File: src/rtl/cdb_pkg.sv
// Shared definitions for the CDB scheduler: source-select encoding, slot
// control struct and the default tag width.
package cdb_pkg;

   localparam int CDB_TAG_W = 6;

   localparam logic [1:0] CDB_INT  = 2'b00;
   localparam logic [1:0] CDB_LD   = 2'b01;
   localparam logic [1:0] CDB_MULT = 2'b10;
   localparam logic [1:0] CDB_DIV  = 2'b11;

   // Control half of a slot entry; the tag is kept in a parallel array so its
   // width can follow the TAG_W parameter of the instantiating module.
   typedef struct packed {
      logic       valid;
      logic [1:0] sel;
   } slot_ctrl_t;

endpackage

File: src/rtl/cdb_slot_pipe.sv
// Reservation pipeline indexed by future CDB cycle. Entry i holds the result
// that will be on the CDB i cycles after the current one. Grants are merged
// into a combinational view, the head of that view is handed to the CDB
// register, and the rest of the view shifts down one entry per clock.
module cdb_slot_pipe
   import cdb_pkg::*;
#(
   parameter int TAG_W    = CDB_TAG_W,
   parameter int MULT_LAT = 4,
   parameter int DIV_LAT  = 7
) (
   input  logic             clk,
   input  logic             reset,
   input  logic             near_ins,
   input  logic [1:0]       near_sel,
   input  logic [TAG_W-1:0] near_tag,
   input  logic             mult_ins,
   input  logic [TAG_W-1:0] mult_tag,
   input  logic             div_ins,
   input  logic [TAG_W-1:0] div_tag,
   output logic             near_busy,
   output logic             mult_busy,
   output logic             head_valid,
   output logic [1:0]       head_sel,
   output logic [TAG_W-1:0] head_tag
);

   slot_ctrl_t       ctrl_q [1:DIV_LAT];
   logic [TAG_W-1:0] tag_q  [1:DIV_LAT];
   slot_ctrl_t       ctrl_v [1:DIV_LAT];
   logic [TAG_W-1:0] tag_v  [1:DIV_LAT];

   // Merge this cycle's grants into the current slot contents.
   always_comb begin
      for (int i = 1; i <= DIV_LAT; i++) begin
         ctrl_v[i] = ctrl_q[i];
         tag_v[i]  = tag_q[i];
      end
      if (near_ins) begin
         ctrl_v[1] = '{valid: 1'b1, sel: near_sel};
         tag_v[1]  = near_tag;
      end
      if (mult_ins) begin
         ctrl_v[MULT_LAT] = '{valid: 1'b1, sel: CDB_MULT};
         tag_v[MULT_LAT]  = mult_tag;
      end
      if (div_ins) begin
         ctrl_v[DIV_LAT] = '{valid: 1'b1, sel: CDB_DIV};
         tag_v[DIV_LAT]  = div_tag;
      end
   end

   // Advance one CDB cycle; entry 1 of the view leaves through the head port.
   always_ff @(posedge clk or posedge reset) begin
      if (reset) begin
         for (int i = 1; i <= DIV_LAT; i++) begin
            ctrl_q[i] <= '0;
            tag_q[i]  <= '0;
         end
      end else begin
         for (int i = 1; i < DIV_LAT; i++) begin
            ctrl_q[i] <= ctrl_v[i+1];
            tag_q[i]  <= tag_v[i+1];
         end
         ctrl_q[DIV_LAT] <= '0;
         tag_q[DIV_LAT]  <= '0;
      end
   end

   // Occupancy of the slots each unit class would land in if granted now.
   always_comb begin
      near_busy  = ctrl_q[1].valid;
      mult_busy  = ctrl_q[MULT_LAT].valid;
      head_valid = ctrl_v[1].valid;
      head_sel   = ctrl_v[1].sel;
      head_tag   = tag_v[1];
   end

endmodule

File: src/rtl/cdb_scheduler.sv
// CDB arbiter for the int, load, mult and div units. A unit is granted only
// when its fixed latency lands on a free CDB cycle; the registered CDB
// valid/tag/sel drive the writeback mux in the issue stage.
module cdb_scheduler
   import cdb_pkg::*;
#(
   parameter int TAG_W    = CDB_TAG_W,
   parameter int MULT_LAT = 4,
   parameter int DIV_LAT  = 7
) (
   input  logic             clk,
   input  logic             reset,
   input  logic             req_int,
   input  logic             req_ld,
   input  logic             req_mult,
   input  logic             req_div,
   input  logic [TAG_W-1:0] tag_int,
   input  logic [TAG_W-1:0] tag_ld,
   input  logic [TAG_W-1:0] tag_mult,
   input  logic [TAG_W-1:0] tag_div,
   output logic             grant_int,
   output logic             grant_ld,
   output logic             grant_mult,
   output logic             grant_div,
   output logic             div_busy,
   output logic             cdb_valid,
   output logic [TAG_W-1:0] cdb_tag,
   output logic [1:0]       cdb_sel
);

   localparam int CNT_W = $clog2(DIV_LAT);

   logic             lru_q, lru_d;  // 0: int is least recently used
   logic [CNT_W-1:0] div_cnt_q, div_cnt_d;
   logic             near_busy, mult_busy;
   logic             near_free, contested;
   logic             near_ins;
   logic [1:0]       near_sel;
   logic [TAG_W-1:0] near_tag;
   logic             head_valid;
   logic [1:0]       head_sel;
   logic [TAG_W-1:0] head_tag;

   cdb_slot_pipe #(
      .TAG_W    (TAG_W),
      .MULT_LAT (MULT_LAT),
      .DIV_LAT  (DIV_LAT)
   ) u_slot_pipe (
      .clk        (clk),
      .reset      (reset),
      .near_ins   (near_ins),
      .near_sel   (near_sel),
      .near_tag   (near_tag),
      .mult_ins   (grant_mult),
      .mult_tag   (tag_mult),
      .div_ins    (grant_div),
      .div_tag    (tag_div),
      .near_busy  (near_busy),
      .mult_busy  (mult_busy),
      .head_valid (head_valid),
      .head_sel   (head_sel),
      .head_tag   (head_tag)
   );

   // Grant decision from requests and registered slot state only; held low
   // during reset so nothing issues while the pipeline is being cleared.
   always_comb begin
      div_busy   = |div_cnt_q;
      grant_div  = ~reset & req_div & ~div_busy;
      grant_mult = ~reset & req_mult & ~mult_busy;
      near_free  = ~reset & ~near_busy;
      contested  = near_free & req_int & req_ld;
      grant_int  = near_free & req_int & (~req_ld | ~lru_q);
      grant_ld   = near_free & req_ld & (~req_int | lru_q);
      near_ins   = grant_int | grant_ld;
      near_sel   = grant_ld ? CDB_LD : CDB_INT;
      near_tag   = grant_ld ? tag_ld : tag_int;
   end

   // LRU moves to the loser only when int and ld actually competed.
   always_comb begin
      lru_d = lru_q;
      if (contested) begin
         lru_d = grant_int;
      end
   end

   // Divider occupancy: busy until the cycle its result reaches the CDB.
   always_comb begin
      div_cnt_d = div_cnt_q;
      if (grant_div) begin
         div_cnt_d = CNT_W'(DIV_LAT - 1);
      end else if (div_busy) begin
         div_cnt_d = div_cnt_q - CNT_W'(1);
      end
   end

   // Scheduler state and registered CDB outputs.
   always_ff @(posedge clk or posedge reset) begin
      if (reset) begin
         lru_q     <= 1'b0;
         div_cnt_q <= '0;
         cdb_valid <= 1'b0;
         cdb_tag   <= '0;
         cdb_sel   <= CDB_INT;
      end else begin
         lru_q     <= lru_d;
         div_cnt_q <= div_cnt_d;
         cdb_valid <= head_valid;
         cdb_tag   <= head_tag;
         cdb_sel   <= head_sel;
      end
   end

endmodule
File: config.mk
export PLATFORM = asap7
export DESIGN_NAME = cdb_scheduler
export DESIGN_NICKNAME = d
export VERILOG_FILES = /design/src/rtl/cdb_pkg.sv /design/src/rtl/cdb_slot_pipe.sv /design/src/rtl/cdb_scheduler.sv
export SDC_FILE = /design/constraint.sdc
export NUM_CORES = 1
export LEC_CHECK = 0
export BUFFER_PORTS_ARGS = -buffer_cell BUFx2_ASAP7_75t_R
export CAP_MARGIN = 20
export CORE_UTILIZATION = 45
export CORNER = WC
export CTS_CLUSTER_SIZE = 16
export DETAILED_ROUTE_END_ITERATION = 7
export PLACE_DENSITY = 0.73
export SLEW_MARGIN = 5
export SYNTH_ARGS = -nofsm -noshare
export SYNTH_HDL_FRONTEND = slang
export SYNTH_HIERARCHICAL = 1
export SYNTH_MINIMUM_KEEP_SIZE = 0
export SYNTH_SLANG_ARGS = --single-unit
File: constraint.sdc
# times in ps, capacitances in fF
create_clock -name clk -period 770 [get_ports clk]
set_clock_uncertainty 10 [all_clocks]
set_input_delay 77 -clock clk [delete_from_list [all_inputs] [get_ports clk]]
set_output_delay 77 -clock clk [all_outputs]
set_load 3 [all_outputs]
### Word level (Yosys, flattened, before mapping)

Index checks and enable logic that the tools add are counted.

| storage, ports and cells | value |
|---|---|
| register bits | 67 |
| input port bits | 30 |
| output and inout bits | 14 |
| logic and storage cells | 56 |

| cells by class | value |
|---|---|
| reduce and logical (&&, ||, !) cells | 2 |
| multiplexer cells | 10 |
| bitwise operators | 20 |
| add/subtract/negate cells | 1 |

Operators with widths:

| cell | count |
|---|---|
| 6-bit 2-to-1 mux | 4 |
| 3-bit 2-to-1 mux | 5 |
| 1-bit AND | 10 |
| 1-bit NOT | 7 |
| 1-bit bitwise OR | 3 |
| 3-bit OR reduction | 1 |
| 3-bit by 1-bit subtractor with 3-bit output, second input constant | 1 |
| 2-bit nonzero test | 1 |
| 1-bit 2-to-1 mux | 1 |

### Longest topological paths before layout

| depth | value |
|---|---|
| word-level depth | 6 |
| gate-level depth with buffers | 8 |
| depth with buffers taken out | 5 |

### Cells and area by module

Netlist, hierarchy kept.

Modules (own cells, without submodules):

| module | seq. area each (um2) | area an instance (um2) | times used | cells each |
|---|---|---|---|---|
| cdb_slot_pipe | 17.059 | 23.415 | 1 | 129 |
| cdb_scheduler | 4.928 | 8.923 | 1 | 60 |

### Least setup slack after synthesis

Ideal clock, no wire load.

| timing | value |
|---|---|
| path kind | register to register |
| start point | register u_slot_pipe.ctrl_q (netlist bit u_slot_pipe/near_busy) |
| end point | register cdb_tag[2] |
| setup time | 33.2 ps |
| period minus slack after synthesis | 359.3 ps |
| buffers on the path | 3 |
| data arrival time | 316.1 ps |
| setup slack | 410.7 ps |
| stages on the path, launching flop included | 9 |
| data required time | 726.8 ps |
| path through | DFFASRHQNx1 INVx1 NOR2x2 OA21x2 BUFx12f BUFx12f NOR2x1 AO21x2 BUFx2 |

RTL lines:

| what | line | text |
|---|---|---|
| start: declaration | cdb_slot_pipe.sv:28 | `slot_ctrl_t ctrl_q [1:DIV_LAT];` |
| start signal: indexed assignment | cdb_slot_pipe.sv:62 | `ctrl_q[i] <= ctrl_v[i+1];` |
| end signal: assignment | cdb_scheduler.sv:110 | `cdb_tag <= head_tag;` |
| end: declaration | cdb_scheduler.sv:27 | `output logic [TAG_W-1:0] cdb_tag,` |

==> qor.yml <==
outcome: "completed"
finalCriticalPeriod_ps: 493
slew_headroom_pct: 35.3
synth_area_um2: 32.3
leakage_nw: 332
netlist_instances: 189
cp-startpoint: "u_slot_pipe/ctrl_q[9]$_DFF_PP0_"
grtUsageTotal_pct: 5.33
synth_top_area_share_pct: 68.0
initial_core_util_pct: 45.9
vias: 1751
placeableCoreArea_um2: 70.5
fin_cells: 366
hold_class: "in2reg"
clkPwrFrac_pct: 31.7
num_rows: 31
drtIter0Drc: 23
timing.rr.end: "cdb_tag[3]$_DFF_PP0_"
antenna_left: 0
post_drt_via_cell_ratio: 4.78
synth_cell_types: 26
p_sw_mw: 0.0482
vdd_drop_max_uv: 1040
syn2layout_area_growth_pct: 26.0
final_cell_mix: "69 x BUFx2, 58 x DFFASRHQNx1, 58 x TIEHIx1"
startpoint_type: "flip-flop"
fillers: 394
finalNetCount: 329
yosysTopAreaCell: "DFFASRHQNx1"
multi_input_area_um2: 6.42
grt_max_degree: 33
finalSetupTns_ps: 0
seqCellArea_um2: 22.0
drv_slew: 0
cp.required_ps: 683
num_antenna_cells: 0
cts_sinks: 58
r2r-start: "u_slot_pipe/near_busy$_DFF_PP0_"
maxCapViolCount: 0
drt_pass1_iterations: 3
p_comb_share_pct: 23.6
synth_area_leaders: "DFFASRHQNx1 68%, INVx1 6.4%, AO21x1 4.6%"
hold_violations: 0
wire_per_inst_um: 1.15
layout_commonest_cell: "BUFx2"
endpoint: "grant_mult"
insertion_delay_ps: 89
setup_viol: 0
switching_share_pct: 30.0
worstHoldPathCells: 2
worstPathMaxFanout: 15
fmax_ghz: 2.03
tritoncts: "done"
die_h_um: 10.5
hp-start: "req_div"
cts_resized: 0
clk_pin_slew_worst_paths_ps: 44
rsz0062_at_grt: "false"
postCtsSetupBuffers: 0
port_buffers: 43
tightest_slew_ps: 207
numCtsBuffers: 9
r2r_setup_slack_ps: 417
synth_adder_area_share_pct: 0
place_hpwl_um: 315
p_seq_share_pct: 44.7
wl_um: 421
critPathCaptureType: "output pin"
dieArea_um2: 110
p_int_mw: 0.112
synth_comb_area_leader: "simple AND/OR/NAND/NOR gates"
seq_area_frac_synth_pct: 68.0
ios: 44
synthSimpleGateAreaFrac_pct: 12.5
fin_crit_sh_pct: 64.0
synth_xor_area_share_pct: 0.496
rr_worst_depth: 5
ys_seq_elements: 58
powerDensity_nw_per_um2: 3940
place_congestion: 0.514
synth_warnings: 33
drc: 0
ctsHtreeMaxLevel: 3
grt_pass1_vias: 1803
cts_buffer_depth: 2
grt_first_pass_wirelength_um: 739
synth-compound-area-share_pct: 6.85
root_buffer: "BUFx2"
drive_gt1_share_pct: 31.9
crit_type: "reg2out"
overflow: 0
arrival_ps: 406
avgSynthCellArea_um2: 0.171
dpl.cell_count: 337
die_w_um: 10.5
-- cell usage after synthesis --
| cell | number |
|---|---|
| AND2x4 | 1 |
| AND4x2 | 1 |
| XNOR2x2 | 1 |
| BUFx12f | 3 |
| NOR2x1 | 16 |
| BUFx2 | 9 |
| INVx1 | 47 |
| BUFx3 | 1 |
| AND3x1 | 2 |
| OA21x2 | 1 |
| DFFASRHQNx1 | 58 |
| TIEHIx1 | 2 |
| NAND2x1 | 2 |
| OA211x2 | 1 |
| NAND3x1 | 1 |
| AO21x1 | 17 |
| BUFx6f | 1 |
| OR2x2 | 1 |
| AND2x2 | 8 |
| INVx3 | 1 |
| OR2x6 | 1 |
| NOR2x2 | 1 |
| AND4x1 | 6 |
| TIELOx1 | 1 |
| NAND2x2 | 1 |
| AO21x2 | 5 |
-- layout make-up --
cell class,instances,share of cell area [%]
Timing Repair Buffer,57,10.2
Sequential cell,58,54.0
Inverter,48,5.26
Tap cell,62,4.44
Clock buffer,16,4.08
Multi-Input combinational cell,66,15.7
Tie cell,59,6.33
-- flip-flops by register name (all words and copies together) (netlist names) --
signal,flops
lru_q,1
cdb_sel,2
cdb_valid,1
cdb_tag,6
u_slot_pipe/tag_q,36
u_slot_pipe/near_busy,1
u_slot_pipe/ctrl_q,8
div_cnt_q,3
-- critical path: stages, from the launching register on --
cell and delay (ps):
DFFASRHQNx1 98, INVx1 22, INVx1 15, AND3x1 111, BUFx2 71
-- metrics by stage --
stage	power (mW)	hold WS, ps	cell area, µm²	util [%]	setup slack, ps
floorplan	0.106	53.8	34.8	-	411
global placement	0.110	57.5	38.1	54.1	331
detailed placement	0.111	58.0	38.1	54.1	327
CTS	0.162	2.85	40.6	57.6	270
global route	0.167	6.58	40.8	57.8	249
finish	0.161	15.3	40.8	57.8	277
-- routing by layer --
metal / wire, µm / GRT usage [%] / up-vias / part of all wire, %
M7: 0 / 0 / - / 0
M5: 13 / 2.18 / 0 / 3.1
M6: 0 / 0 / 0 / 0
M4: 45 / 3.16 / 14 / 11
M1: - / - / 708 / -
M3: 207 / 10.8 / 87 / 49
M2: 154 / 10.2 / 942 / 37
-- power groups by stage --
| stage | Sequential [mW] | Combinational [mW] | Clock [mW] |
|---|---|---|---|
| after detailed placement | 0.0734 | 0.0373 | 0 |
| after CTS | 0.0718 | 0.0381 | 0.0518 |
| after global routing | 0.0724 | 0.0402 | 0.0543 |
| after floorplan | 0.0727 | 0.0335 | 0 |
| after global placement | 0.0732 | 0.0368 | 0 |
| final | 0.0718 | 0.0380 | 0.0509 |
-- how the worst min path moves through the flow --
stage | slack [ps] | endpoint
5_1_grt | 7 | u_slot_pipe/ctrl_q[3]$_DFF_PP0_
6_report | 15 | u_slot_pipe/ctrl_q[3]$_DFF_PP0_
2_1_floorplan | 54 | cdb_sel[0]$_DFF_PP0_
3_5_place_dp | 58 | u_slot_pipe/tag_q[38]$_DFF_PP0_
3_3_place_gp | 58 | u_slot_pipe/ctrl_q[16]$_DFF_PP0_
4_1_cts | 3 | u_slot_pipe/tag_q[24]$_DFF_PP0_
-- kinds of logic (layout without fill, tap and decap cells) --
logic type,after synthesis,after routing
and+or+nand+nor,41,41
buffers and inverters,62,121
other,3,59
AOI/OAI and AO/OA,24,24
DFF,58,58
xor gates and xnor gates,1,1
-- repair_timing --
item                                    CTS  global route
endpoints found under the hold margin    34             2
hold buffers                             11             2
endpoints found under the setup margin    0             0
No activity file was read; power rests on OpenSTA's default activity.
